### src/rtl/jtbubl_gfx_romslot.sv
// jtbubl_gfx_romslot: graphics ROM responder with a tag cache in front of the SDRAM arbiter.
// Build option JTBUBL_ROMSLOT_2WAY_EN selects a two-entry cache with 1-bit LRU replacement.
module jtbubl_gfx_romslot #(
  parameter int          AW     = 19,
  parameter logic [21:0] OFFSET = 22'h0
) (
  input  logic          clk,
  input  logic          rst_n,
  input  logic          gfx_cs,
  input  logic [AW-1:0] gfx_addr,
  output logic [15:0]   gfx_data,
  output logic          gfx_ok,
  output logic          sdram_req,
  output logic [21:0]   sdram_addr,
  input  logic          sdram_ack,
  input  logic          sdram_dst,
  input  logic [31:0]   sdram_data
);

`ifdef JTBUBL_ROMSLOT_2WAY_EN
  localparam int WAYS = 2;
`else
  localparam int WAYS = 1;
`endif

  typedef enum logic [1:0] {IDLE, WAIT_ACK, WAIT_DATA} state_t;

  state_t          r_state;
  logic [WAYS-1:0] r_valid;
  logic [AW-2:0]   r_tag  [WAYS];
  logic [31:0]     r_line [WAYS];
  logic [AW-2:0]   r_pend_tag;
  logic [15:0]     r_data_hold;

  logic [AW-2:0]   w_tag;
  logic [WAYS-1:0] w_match;
  logic [WAYS-1:0] w_fill_oh;
  logic [31:0]     w_line;
  logic [15:0]     w_word;
  logic            w_hit;
  logic            w_fill;
  logic [21:0]     w_line_addr;

  assign w_tag = gfx_addr[AW-1:1];

  always_comb begin
    w_match = '0;
    w_line  = r_line[0];
    for (int i = 0; i < WAYS; i++) begin
      w_match[i] = r_valid[i] && (r_tag[i] == w_tag);
      if (w_match[i]) w_line = r_line[i];
    end
  end

  assign w_word      = gfx_addr[0] ? w_line[31:16] : w_line[15:0];
  assign w_hit       = gfx_cs & (|w_match);
  assign gfx_ok      = w_hit;
  assign gfx_data    = w_hit ? w_word : r_data_hold;
  assign w_line_addr = OFFSET + 22'({w_tag, 1'b0});
  // ack and strobe together in WAIT_ACK counts as a complete transfer
  assign w_fill      = sdram_dst & ((r_state == WAIT_DATA) | ((r_state == WAIT_ACK) & sdram_ack));

  always_ff @(posedge clk or negedge rst_n) begin
    if (!rst_n) begin
      r_state    <= IDLE;
      sdram_req  <= 1'b0;
      sdram_addr <= '0;
      r_pend_tag <= '0;
    end else begin
      case (r_state)
        IDLE: begin
          if (gfx_cs && !(|w_match)) begin
            r_pend_tag <= w_tag;
            sdram_req  <= 1'b1;
            sdram_addr <= w_line_addr;
            r_state    <= WAIT_ACK;
          end
        end
        WAIT_ACK: begin
          if (sdram_ack) begin
            sdram_req <= 1'b0;
            r_state   <= sdram_dst ? IDLE : WAIT_DATA;
          end
        end
        WAIT_DATA: begin
          if (sdram_dst) r_state <= IDLE;
        end
        default: r_state <= IDLE;
      endcase
    end
  end

  always_ff @(posedge clk or negedge rst_n) begin
    if (!rst_n) begin
      r_valid     <= '0;
      r_data_hold <= '0;
      for (int i = 0; i < WAYS; i++) begin
        r_tag[i]  <= '0;
        r_line[i] <= '0;
      end
    end else begin
      if (w_hit) r_data_hold <= w_word;
      for (int i = 0; i < WAYS; i++) begin
        if (w_fill && w_fill_oh[i]) begin
          r_valid[i] <= 1'b1;
          r_tag[i]   <= r_pend_tag;
          r_line[i]  <= sdram_data;
        end
      end
    end
  end

`ifdef JTBUBL_ROMSLOT_2WAY_EN
  // r_lru points at the entry to replace next
  logic r_lru;

  assign w_fill_oh = r_lru ? 2'b10 : 2'b01;

  always_ff @(posedge clk or negedge rst_n) begin
    if (!rst_n) begin
      r_lru <= 1'b0;
    end else if (w_fill) begin
      r_lru <= ~r_lru;
    end else if (w_hit) begin
      r_lru <= ~w_match[1];
    end
  end
`else
  assign w_fill_oh = 1'b1;
`endif

endmodule
### config.mk
export PLATFORM = asap7
export DESIGN_NAME = jtbubl_gfx_romslot
export DESIGN_NICKNAME = d
export VERILOG_FILES = /design/src/rtl/jtbubl_gfx_romslot.sv
export SDC_FILE = /design/constraint.sdc
export NUM_CORES = 1
export LEC_CHECK = 0
export ABC_CLOCK_PERIOD_IN_PS = 495
export BUFFER_PORTS_ARGS = -buffer_cell BUFx2_ASAP7_75t_R
export CORE_UTILIZATION = 50
export CORNER = WC
export DETAILED_ROUTE_END_ITERATION = 10
export GPL_TIMING_DRIVEN = 0
export PLACE_DENSITY_LB_ADDON = 0.2
export REMOVE_ABC_BUFFERS = 1
export SLEW_MARGIN = 40
export SYNTH_ARGS = -nofsm -noshare
export SYNTH_HDL_FRONTEND = slang
export SYNTH_SLANG_ARGS = --single-unit
### constraint.sdc
# times in ps, capacitances in fF
create_clock -name clk -period 495 [get_ports clk]
set_input_delay 24.75 -clock clk [delete_from_list [all_inputs] [get_ports clk]]
set_output_delay 24.75 -clock clk [all_outputs]
set_load 2 [all_outputs]
**Word-level counts from Yosys, hierarchy flattened**

Index checks and enable logic that the tools add are counted.

- Register bits: 88
- Bits in latches: 0
- RAM bits: 0
- Memory bits (read-only): 0
- Logic and storage cells: 35
- Memories kept: 0

- $add $sub $neg: 0
- Multiply operators: 0
- Div/mod/pow operators: 0
- Magnitude comparators: 0
- Equal/unequal tests: 6
- Shift operators: 0
- Muxes and demuxes: 10
- Bitwise operators: 4
- Reduce and logical (&&, ||, !) cells: 8

Operators by type and width:

| operator | count |
|---|---|
| 16-bit two-way mux | 2 |
| 18-bit == test | 1 |
| 2-bit two-way mux | 4 |
| 2-bit inequality test (second input constant) | 3 |
| 2-bit one-hot mux with 3 select lines | 1 |
| 3-bit AND reduction | 2 |
| 1-bit AND | 3 |
| 2-bit by 1-bit == test with 1-bit output (second input constant) | 1 |
| 2-bit == test (second input constant) | 1 |
| 1-bit logical AND | 2 |
| 2-bit zero test | 1 |
| 1-bit two-way mux | 2 |
| 1-bit one-hot mux with 2 select lines | 1 |
| 2-bit AND reduction | 1 |
| 2-bit nonzero test | 1 |
| 1-bit zero test | 1 |
| 1-bit bitwise OR | 1 |

**Depth between registers and ports, before layout**

Gate-level depths: netlist of the first run.

- Word-level depth: 6
- Depth in mapped cells: 7

**Worst setup path after synthesis of the first run**

Ideal clock, no wire load.

- Path type: reg2reg
- Start: reg r_tag[3] (netlist bit)
- End: reg r_data_hold[10]
- Library setup time: 42.7 ps
- Arrival time: 418.7 ps
- Data required time: 452.3 ps
- Setup slack: 33.6 ps
- Stages on the path, launching flop included: 8
- Buffers on the path: 2
- Cells stage by stage: DFFASRHQNx1 -> AO22x1 -> OR5x1 -> OR3x1 -> BUFx3 -> BUFx6f -> OA21x2 -> AOI21x1

- Longest elaborated chain between the ends: 4

RTL lines:

| what | RTL line | RTL |
|---|---|---|
| start: declaration | 30 | `logic [AW-2:0] r_tag [WAYS];` |
| start signal: indexed assignment | 106 | `r_tag[i] <= r_pend_tag;` |
| 18-bit == test | 50 | `w_match[i] = r_valid[i] && (r_tag[i] == w_tag);` |
| 1-bit logical AND | 50 |  |
| 1-bit AND | 56 | `assign w_hit = gfx_cs & (\|w_match);` |
| 16-bit two-way mux | -- |  |
| named net gfx_data[10] | 11 | `output logic [15:0] gfx_data,` |
| end signal: assignment | 102 | `if (w_hit) r_data_hold <= w_word;` |
| end: declaration | 33 | `logic [15:0] r_data_hold;` |

The timed path passes the listed nets, and every way through them passes these cells.
A chain may end at the register's enable or synchronous reset.

**Worst setup path in the final report of the first run**

- Start: reg r_tag[0] (netlist bit)
- End: out gfx_data[10]

- Longest elaborated chain between the ends: 4

RTL lines:

| what | RTL line |
|---|---|
| 18-bit == test | 50 |
| 1-bit logical AND | 50 |
| 1-bit AND | 56 |
| 16-bit two-way mux | -- |
| end: declaration | 11 |

Every way passes these cells.

==> results of run 1 <==
## kinds of logic after synthesis
group	count (synthesis)
xor+xnor	7
flops	88
other cells	2
compound gates	149
buf+inv	53
simple gates	95
## power by group
| group | switching, uW | leakage [uW] | internal [uW] | total [uW] |
|---|---|---|---|---|
| combinational | 116 | 0.675 | 157 | 274 |
| clock | 53.1 | 0.0288 | 45.9 | 99.0 |
| sequential | 38.5 | 0.223 | 248 | 287 |
## metrics by stage
step	worst slack (ps)	total power (uW)	TNS [ps]
floorplan	-75.6	473	-2817
global placement	-195	516	-9714
detailed placement	-98.6	527	-2038
CTS	-98.3	653	-1538
global route	-106	683	-1669
finish	-86.7	660	-1325
## cell usage after synthesis (all sizes together), types with 3 or more instances
library cell  count  area, um^2
AND4              4       0.408
NAND2            24        2.10
AND3              3       0.262
OR2               3       0.262
INV              25        1.09
AOI21            17        1.98
AO22              3       0.394
OA211            19        2.22
OA21             39        3.98
NOR2             34        3.03
XOR2              7        1.12
OAI21             3       0.350
AO21             64        5.60
DFFASRHQN        88        33.4
AND2             20        1.75
BUF              28        2.49
## critical path: stages, from the launching register on
cell and delay, ps:
DFFASRHQNx1 103, AO22x1 49, OR5x1 79, OR3x2 72, BUFx6f 38, NOR2x2 27
BUFx6f 37, AOI21x1 21, BUFx3 34
## final timing paths
| check | from | end | slack, ps | cells after the start |
|---|---|---|---|---|
| setup reg to reg | r_tag[3]$_DFFE_PN0P_ | r_data_hold[9]$_DFF_PN0_ | -5 | 12 |
| hold reg to reg | sdram_req$_DFFE_PN0P_ | sdram_req$_DFFE_PN0P_ | 82 | 1 |
| max in group asynchronous | rst_n | r_pend_tag[16]$_DFFE_PN0P_ | 396 | 5 |
| hold / removal | sdram_dst | r_line[31]$_DFFE_PN0P_ | 4 | 4 |
| setup / recovery | r_tag[0]$_DFFE_PN0P_ | gfx_data[10] | -87 | 8 |
| min in group asynchronous | rst_n | r_tag[3]$_DFFE_PN0P_ | 18 | 5 |
## what timing repair did
action                                  CTS  global route
pin swaps                                27             8
endpoints found under the hold margin    95             0
setup buffers                            38             9
endpoints found under the setup margin   44            33
gates cloned                              1             0
hold buffers                             72             0
resized for setup                        30             8
## routing by layer
layer | up-vias | track usage, %
M1 | 1856 | -
M2 | 2631 | 21.2
M3 | 311 | 20.2
M4 | 57 | 3.16
M5 | 0 | 4.10
M6 | 0 | 0
M7 | - | 0
## state kept, by name, summed over array words and instances (netlist names)
name and flops:
r_pend_tag 18, r_state 2, r_valid 1, r_tag 18, r_line 32, sdram_req 1
r_data_hold 16
## cell type report
type                    count  area [um^2]
flip-flops and latches     88         33.4
multi-input cells         251         25.4
well taps                  80         2.33
clock buffers              14         1.59
repair buffers            236         19.6
clock inverters             2        0.146
inverters                  25         1.11
fillers                   612         32.0
tie cells                  92         4.02
==> results.md, run 1 <==
* Outcome: finished, violations left
* Failing checks: setup timing
* First-pass GRT wire length at 2260 um
* DRT iter0 DRCs at 187
* Ys async rst share at 100%
* # DRC at 0
* Top Ports at 96
* Clk_skew at 6.99 ps
* Ant diodes at 0
* Final std cells w/o fill at 788
* # setup viols final at 18
* Input/output buffers at 91
* Die W at 13.1 um
* Clock transition at path regs at 39 ps
* Hold_ws at 4.44 ps
* Seq/Total Area, Yosys at 53.9%
* Avg Inst Size Synth at 0.157 um^2
* CTS Sinks at 88
* Compound-Gate Fraction of Synth Area at 24.4%
* Critical Path Fanout Max at 5
* Gr usage total at 9.91%
* Peak supply drop at 0.00525 V
* Wirelength per Cell at 1.70 um
* Via density at 6.16
* Synthesized flop and latch total at 88
* Leakage power at 0.927 uW
* Hpwl dp at 914 um
* Final Max Slew Viols at 0
* Vias in the first global route at 4,796
* Vias at 4,855
* Die height at 13.1 um
* CTS tree: done
* Highest metal used: M5
* Final min period at 582 ps
* H-tree levels at 3
* CTS Buf Count at 9
* Worst Hold Class: primary input to flop
* Adder and majority cell fraction of the synthesized area at 0%
* Std cell rows at 40
* Synthesized-area fraction occupied by and/or/nand/nor cells at 13.9%
* Worst skew pair latency at 94 ps
* Largest family of logic cells by synthesized area: compound AO/OA/AOI/OAI gates
* Largest net degree at the start of global routing at 35
* Power Density at 7540 nW/um^2
* Worst setup EP type: output port
* Most frequent cells in the layout: 179 x BUFx2, 88 x DFFASRHQNx1, 88 x TIEHIx1
* Top_reg_cell synth: DFFASRHQNx1
* Final GP Congestion at 0.517
* WL M4 at 127 um
* Library cells used by synthesis at 28
* Initial DRT Pass Iterations at 4
* Die area at 172 um^2
* Hold Violations, Final at 0
* Commonest non-fill, non-tap cell in the layout: BUFx2
* Core Area at 120 um^2
* CTS root buf: BUFx4
* Critical path class: flop to output port
* Final instance area at 87.5 um^2
* Number of max-cap violations at 0
* Cell count after placement at 654
* Final WS setup at -86.7 ps
* Data arrival time of the worst path at 557 ps
* Share of cells above drive strength 1 at 49.2%
* Worst setup SP type: flop
* Residual overflow from global routing at 0
* Unrepaired setup endpoints after global routing: yes
* Final wirelength at 1340 um
* Area of the mapped netlist at 61.9 um^2
* Xor/xnor share of the synthesized area at 1.81%
* Fin util at 73.2%
* M3 WL at 689 um
* Clk buf depth at 2
* Syn Inst Count at 394
* NumNets Final at 759
* Warnings, synthesis at 1
* Fin crit share at 118%
* Worst-Margin Slew at 180 ps
* Fmax at 1720 MHz
* Wl on M2 at 462 um
* Post-route ant nets at 0
* CP required at 470 ps
* Max_slew headroom at 43.8%
* Initial core utilization at 51.8%
* Post-Place Cell Area at 75.8 um^2
* Area growth, synth to finish at 41.4%
No activity file was read; power rests on OpenSTA's default activity.
==> run 2, diff against run 1 <==
--- a/config.mk
+++ b/config.mk
@@ -9,6 +9,7 @@
 export BUFFER_PORTS_ARGS = -buffer_cell BUFx2_ASAP7_75t_R
 export CORE_UTILIZATION = 50
 export CORNER = WC
+export CTS_BUF_LIST = BUFx8_ASAP7_75t_R
 export DETAILED_ROUTE_END_ITERATION = 10
 export GPL_TIMING_DRIVEN = 0
 export PLACE_DENSITY_LB_ADDON = 0.2
==> constraint.sdc (replaced) <==
# times in ps, capacitances in fF
create_clock -name clk -period 495 [get_ports clk]
set_input_delay 49.5 -clock clk [delete_from_list [all_inputs] [get_ports clk]]
set_output_delay 49.5 -clock clk [all_outputs]
set_load 2 [all_outputs]
==> results.md, run 2 (synthesized netlist as in run 1, its figures left out) <==
* Outcome: finished, violations left
* Failing checks: setup timing
* Core Area at 120 um^2
* Post-Place Cell Area at 75.8 um^2
* Clk_skew at 4.78 ps
* Reg power frac at 42.5%
* Max_slew headroom at 44.7%
* CP required at 446 ps
* Share of cells above drive strength 1 at 45.6%
* Worst skew pair latency at 77 ps
* Final Max Slew Viols at 0
* NumNets Final at 717
* Most frequent cells in the layout: 140 x BUFx2, 88 x DFFASRHQNx1, 88 x TIEHIx1
* Final GP Congestion at 0.517
* Initial core utilization at 51.8%
* Via density at 6.17
* CP delay by family, top: simple AND/OR/NAND/NOR gates
* Clk buf depth at 2
* Hold Violations, Final at 0
* Number of fill cells at 627
* Final WS setup at -88.2 ps
* Storage cell area at 33.4 um^2
* Int Pwr at 468 uW
* Post-route ant nets at 0
* Max incr delay on CP at 98 ps
* Vias at 4,605
* Critical path class: flop to output port
* Fin crit share at 118%
* Die height at 13.1 um
* Wirelength per Cell at 1.73 um
* Top reg by flops: r_line
* H-tree levels at 3
* Top Ports at 96
* Leakage power at 0.899 uW
* Commonest non-fill, non-tap cell in the layout: BUFx2
* Worst setup SP type: flop
* Biggest regs: r_line (32), r_pend_tag (18), r_tag (18)
* CTS Sinks at 88
* Worst-Margin Slew at 177 ps
* CTS Buf Count at 9
* Final wirelength at 1290 um
* Std cell rows at 40
* Most frequent CP cell: BUFx6f
* Gr usage total at 9.28%
* CTS root buf: BUFx8
* CTS tree: done
* Number of max-cap violations at 0
* Area growth, synth to finish at 37.4%
* Clock transition at path regs at 25 ps
* # DRC at 0
* Largest net degree at the start of global routing at 36
* Die area at 172 um^2
* Critical Path Fanout Max at 5
* Input/output buffers at 91
* Area of the multi-input gates at 25.4 um^2
* CP max-delay cell: DFFASRHQNx1
* Die W at 13.1 um
* Hpwl dp at 914 um
* Comb power frac at 39.6%
* DRT iter0 DRCs at 121
* Ant diodes at 0
* Crit-path cells: AO22x1 -> OR5x1 -> OR3x2 -> BUFx6f -> NOR2x2 -> BUFx6f -> AOI21x1 -> BUFx3
* Vias in the first global route at 4,455
* # setup viols final at 17
* Switching power at 208 uW
* Final instance area at 85.0 um^2
* Peak supply drop at 0.00568 V
* Final min period at 583 ps
* Unrepaired setup endpoints after global routing: yes
* Initial DRT Pass Iterations at 2
* Worst setup EP type: output port
* Max reg flops at 32
* Clock share of power at 17.9%
* Critical path buffer and inverter count at 3
* Fmax at 1710 MHz
* Total negative slack at -1362 ps
* Net Sw Frac at 30.7%
* Data arrival time of the worst path at 534 ps
* Overall power at 677 uW
* Worst Hold Class: primary input to flop
* First-pass GRT wire length at 2110 um
* Power Density at 7970 nW/um^2
* Residual overflow from global routing at 0
## run 2: worst paths after layout
path | slack [ps] | cells after the start | end | startpoint
max | -88 | 8 | gfx_data[9] | r_tag[0]$_DFFE_PN0P_
min | 3 | 2 | r_line[29]$_DFFE_PN0P_ | sdram_data[29]
max reg2reg | -2 | 12 | r_data_hold[14]$_DFF_PN0_ | r_tag[3]$_DFFE_PN0P_
min reg2reg | 82 | 1 | sdram_req$_DFFE_PN0P_ | sdram_req$_DFFE_PN0P_
max in group asynchronous | 363 | 5 | r_line[10]$_DFFE_PN0P_ | rst_n
min in group asynchronous | 11 | 3 | r_pend_tag[15]$_DFFE_PN0P_ | rst_n
## run 2: what timing repair did
action                     in CTS  in global routing
hold buffers                   10                 18
gates resized for setup        27                  8
hold endpoints to repair       43                 18
pin swaps                      27                  8
setup buffers                  37                 13
cloned                          1                  0
setup endpoints to repair      44                 46
## run 2: worst register-to-register path, delay by kind of cell, from the launching register on
family | cells | stage delay (ps)
buf+inv | 7 | 208
simple gates | 3 | 103
flops | 1 | 95
compound gates | 2 | 62
## run 2: routing by layer
layer	vias up	global-route usage, %	wire, um
M7	-	0	0
M6	0	0	0
M5	0	4.22	66
M4	58	3.10	117
M3	289	18.5	650
M2	2486	19.8	458
M1	1772	-	-
## run 2: cell type report
cell class                 instances  area share [%]
timing repair buffer             194            19.4
tie                               92            4.73
clock inverter                     4           0.274
sequential                        88            39.2
clock buffer                      12            2.47
multi-input combinational        251            29.8
tap                               80            2.74
inverter                          25            1.30
## run 2: power groups by stage
| stage | clock network [uW] | registers (uW) | logic [uW] |
|---|---|---|---|
| after floorplan | 0 | 290 | 183 |
| after global placement | 0 | 295 | 221 |
| after detailed placement | 0 | 296 | 231 |
| after CTS | 122 | 289 | 258 |
| after global routing | 127 | 291 | 282 |
| final | 121 | 288 | 268 |
## run 2: stage by stage
step / utilization (%) / std cells / hold WS, ps / worst slack, ps
global route: 71.1 / 746 / -0.192 / -107
detailed placement: 63.4 / 654 / 68.7 / -123
finish: 71.1 / 746 / 2.87 / -88.2
CTS: 69.1 / 718 / 0.0443 / -100
global placement: 60.5 / 627 / 83.6 / -220
floorplan: - / 456 / 21.3 / -79.1
==> run 3, diff against run 2 <==
--- a/config.mk
+++ b/config.mk
@@ -7,7 +7,7 @@
 export LEC_CHECK = 0
 export ABC_CLOCK_PERIOD_IN_PS = 495
 export BUFFER_PORTS_ARGS = -buffer_cell BUFx2_ASAP7_75t_R
-export CORE_UTILIZATION = 50
+export CORE_UTILIZATION = 35
 export CORNER = WC
 export CTS_BUF_LIST = BUFx8_ASAP7_75t_R
 export DETAILED_ROUTE_END_ITERATION = 10
==> results.md, run 3 (synthesized netlist as in run 1, its figures left out) <==
* Residual overflow from global routing at 0
* Final WS setup at -99.7 ps
* CP required at 446 ps
* Clock transition at path regs at 25 ps
* Int Pwr at 461 uW
* CTS Buf Count at 9
* Fin util at 49.7%
* Largest net degree at the start of global routing at 46
* Commonest non-fill, non-tap cell in the layout: BUFx2
* Die area at 234 um^2
* Gr usage total at 7.39%
* Die W at 15.3 um
* Reg-to-reg setup timing slack at -6 ps
* Clock share of power at 17.4%
* Share of cells above drive strength 1 at 44.9%
* Worst skew pair latency at 77 ps
* Hold Violations, Final at 0
* Max_slew headroom at 45.5%
* Post-Place Cell Area at 76.4 um^2
* Max reg flops at 32
* First-pass GRT wire length at 2180 um
* Final GP Congestion at 0.558
* Initial DRT Pass Iterations at 4
* Final Max Slew Viols at 0
* Initial core utilization at 36.1%
* CTS tree: done
* Worst setup EP type: output port
* CTS root buf: BUFx8
* Worst Reg2Reg Path Length in Cells at 12
* Biggest regs: r_line (32), r_pend_tag (18), r_tag (18)
* Worst Hold Class: primary input to flop
* Vias in the first global route at 4,385
* Via density at 6.06
* Top reg by flops: r_line
* Area growth, synth to finish at 37.6%
* Overall power at 667 uW
* Reg2reg end: r_data_hold[4]$_DFF_PN0_
* Net Sw Frac at 30.8%
* RR Startpoint: r_tag[3]$_DFFE_PN0P_
* Wirelength per Cell at 1.80 um
* Ant diodes at 0
* Outcome: finished, violations left
* Peak supply drop at 0.00197 V
* NumNets Final at 714
* End point of the critical path: gfx_data[2]
* Hpwl dp at 975 um
* Final wirelength at 1370 um
* Clk buf depth at 2
* Core Area at 171 um^2
* Setup crit start: r_tag[5]$_DFFE_PN0P_
* Clk_skew at 4.71 ps
* Fin crit share at 120%
* Top Ports at 96
* Cell count after placement at 671
* Worst setup SP type: flop
* # setup viols final at 17
* DRT iter0 DRCs at 146
* Critical path class: flop to output port
* Number of max-cap violations at 0
* CTS Sinks at 88
* Die height at 15.3 um
* Failing checks: setup timing
* Final std cells w/o fill at 759
* Switching power at 205 uW
* Final instance area at 85.2 um^2
* Reg power frac at 43.2%
* Critical Path Fanout Max at 8
* Data arrival time of the worst path at 545 ps
* Power Density at 7830 nW/um^2
* Unrepaired setup endpoints after global routing: yes
* Leakage power at 0.909 uW
* Input/output buffers at 91
* Final min period at 595 ps
* # DRC at 0
* H-tree levels at 3
* Comb power frac at 39.4%
* Most frequent cells in the layout: 134 x BUFx2, 88 x DFFASRHQNx1, 88 x TIEHIx1
* Std cell rows at 48
* Worst-Margin Slew at 174 ps
* Vias at 4,598
* Post-route ant nets at 0
* Fmax at 1680 MHz
## run 3: cell count changes in the layout (fill, tap and decap cells not counted), moves of 2 or more
| cell | change |
|---|---|
| BUFx6f | -4 |
| BUFx12f | +3 |
| BUFx2 | -6 |
| BUFx16f | -2 |
| INVx2 | +2 |
| BUFx3 | +4 |
## run 3: critical path, stage by stage (launching register included)
cell and delay (ps):
DFFASRHQNx1 90, BUFx2 40, OAI22x1 17, OR5x1 73, OR3x1 59, BUFx6f 35, BUFx12f 25, NOR2x2 15
BUFx6f 28, BUFx12f 27, AOI21x1 20, BUFx3 33
## run 3: per-layer routing
layer | up-vias | wire [um] | GRT usage [%]
M1 | 1767 | - | -
M2 | 2531 | 529 | 16.8
M3 | 252 | 653 | 14.2
M4 | 48 | 133 | 2.72
M5 | 0 | 49 | 2.63
M6 | 0 | 0 | 0
M7 | - | 0 | 0
## run 3: what timing repair did
action                                  in CTS  in global routing
gates resized for setup                     23                 12
setup buffers                               27                 14
hold endpoints to repair                    28                 11
endpoints found under the setup margin      45                 37
pin swaps                                   20                 13
hold buffers                                21                 11
## run 3: per-stage QoR
| step | TNS (ps) | hold slack (ps) | setup slack (ps) |
|---|---|---|---|
| finish | -1529 | 4.97 | -99.7 |
| global route | -1867 | 0.119 | -119 |
| CTS | -1761 | 0.0387 | -115 |
| detailed placement | -2449 | 51.9 | -126 |
| global placement | -11172 | 84.7 | -235 |
| floorplan | -3213 | 21.3 | -79.1 |
## run 3: power by group through the flow
| stage | clock network (uW) | logic [uW] | registers [uW] |
|---|---|---|---|
| global placement | 0 | 223 | 296 |
| floorplan | 0 | 183 | 290 |
| detailed placement | 0 | 233 | 296 |
| finish | 116 | 263 | 288 |
| global route | 123 | 277 | 292 |
| CTS | 119 | 255 | 289 |
## run 3: layout make-up
cell class	count	area [um^2]
Clock buffer	11	1.92
Clock inverter	5	0.277
Fill cell	893	86.3
Inverter	25	1.11
Multi-Input combinational cell	251	25.1
Sequential cell	88	33.4
Tap cell	96	2.80
Tie cell	92	4.02
Timing Repair Buffer	191	16.6
## run 3: worst min-delay path by stage
stage                               start                   endpoint  slack [ps]  cells past startpoint
floorplan                           rst_n   r_data_hold[0]$_DFF_PN0_          21                      0
global placement    sdram_req$_DFFE_PN0P_      sdram_req$_DFFE_PN0P_          85                      1
detailed placement                  rst_n  r_pend_tag[7]$_DFFE_PN0P_          52                      1
CTS                        sdram_data[24]     r_line[24]$_DFFE_PN0P_        0.04                      2
global route                sdram_data[3]      r_line[3]$_DFFE_PN0P_         0.1                      2
finish                     sdram_data[31]     r_line[31]$_DFFE_PN0P_           5                      2
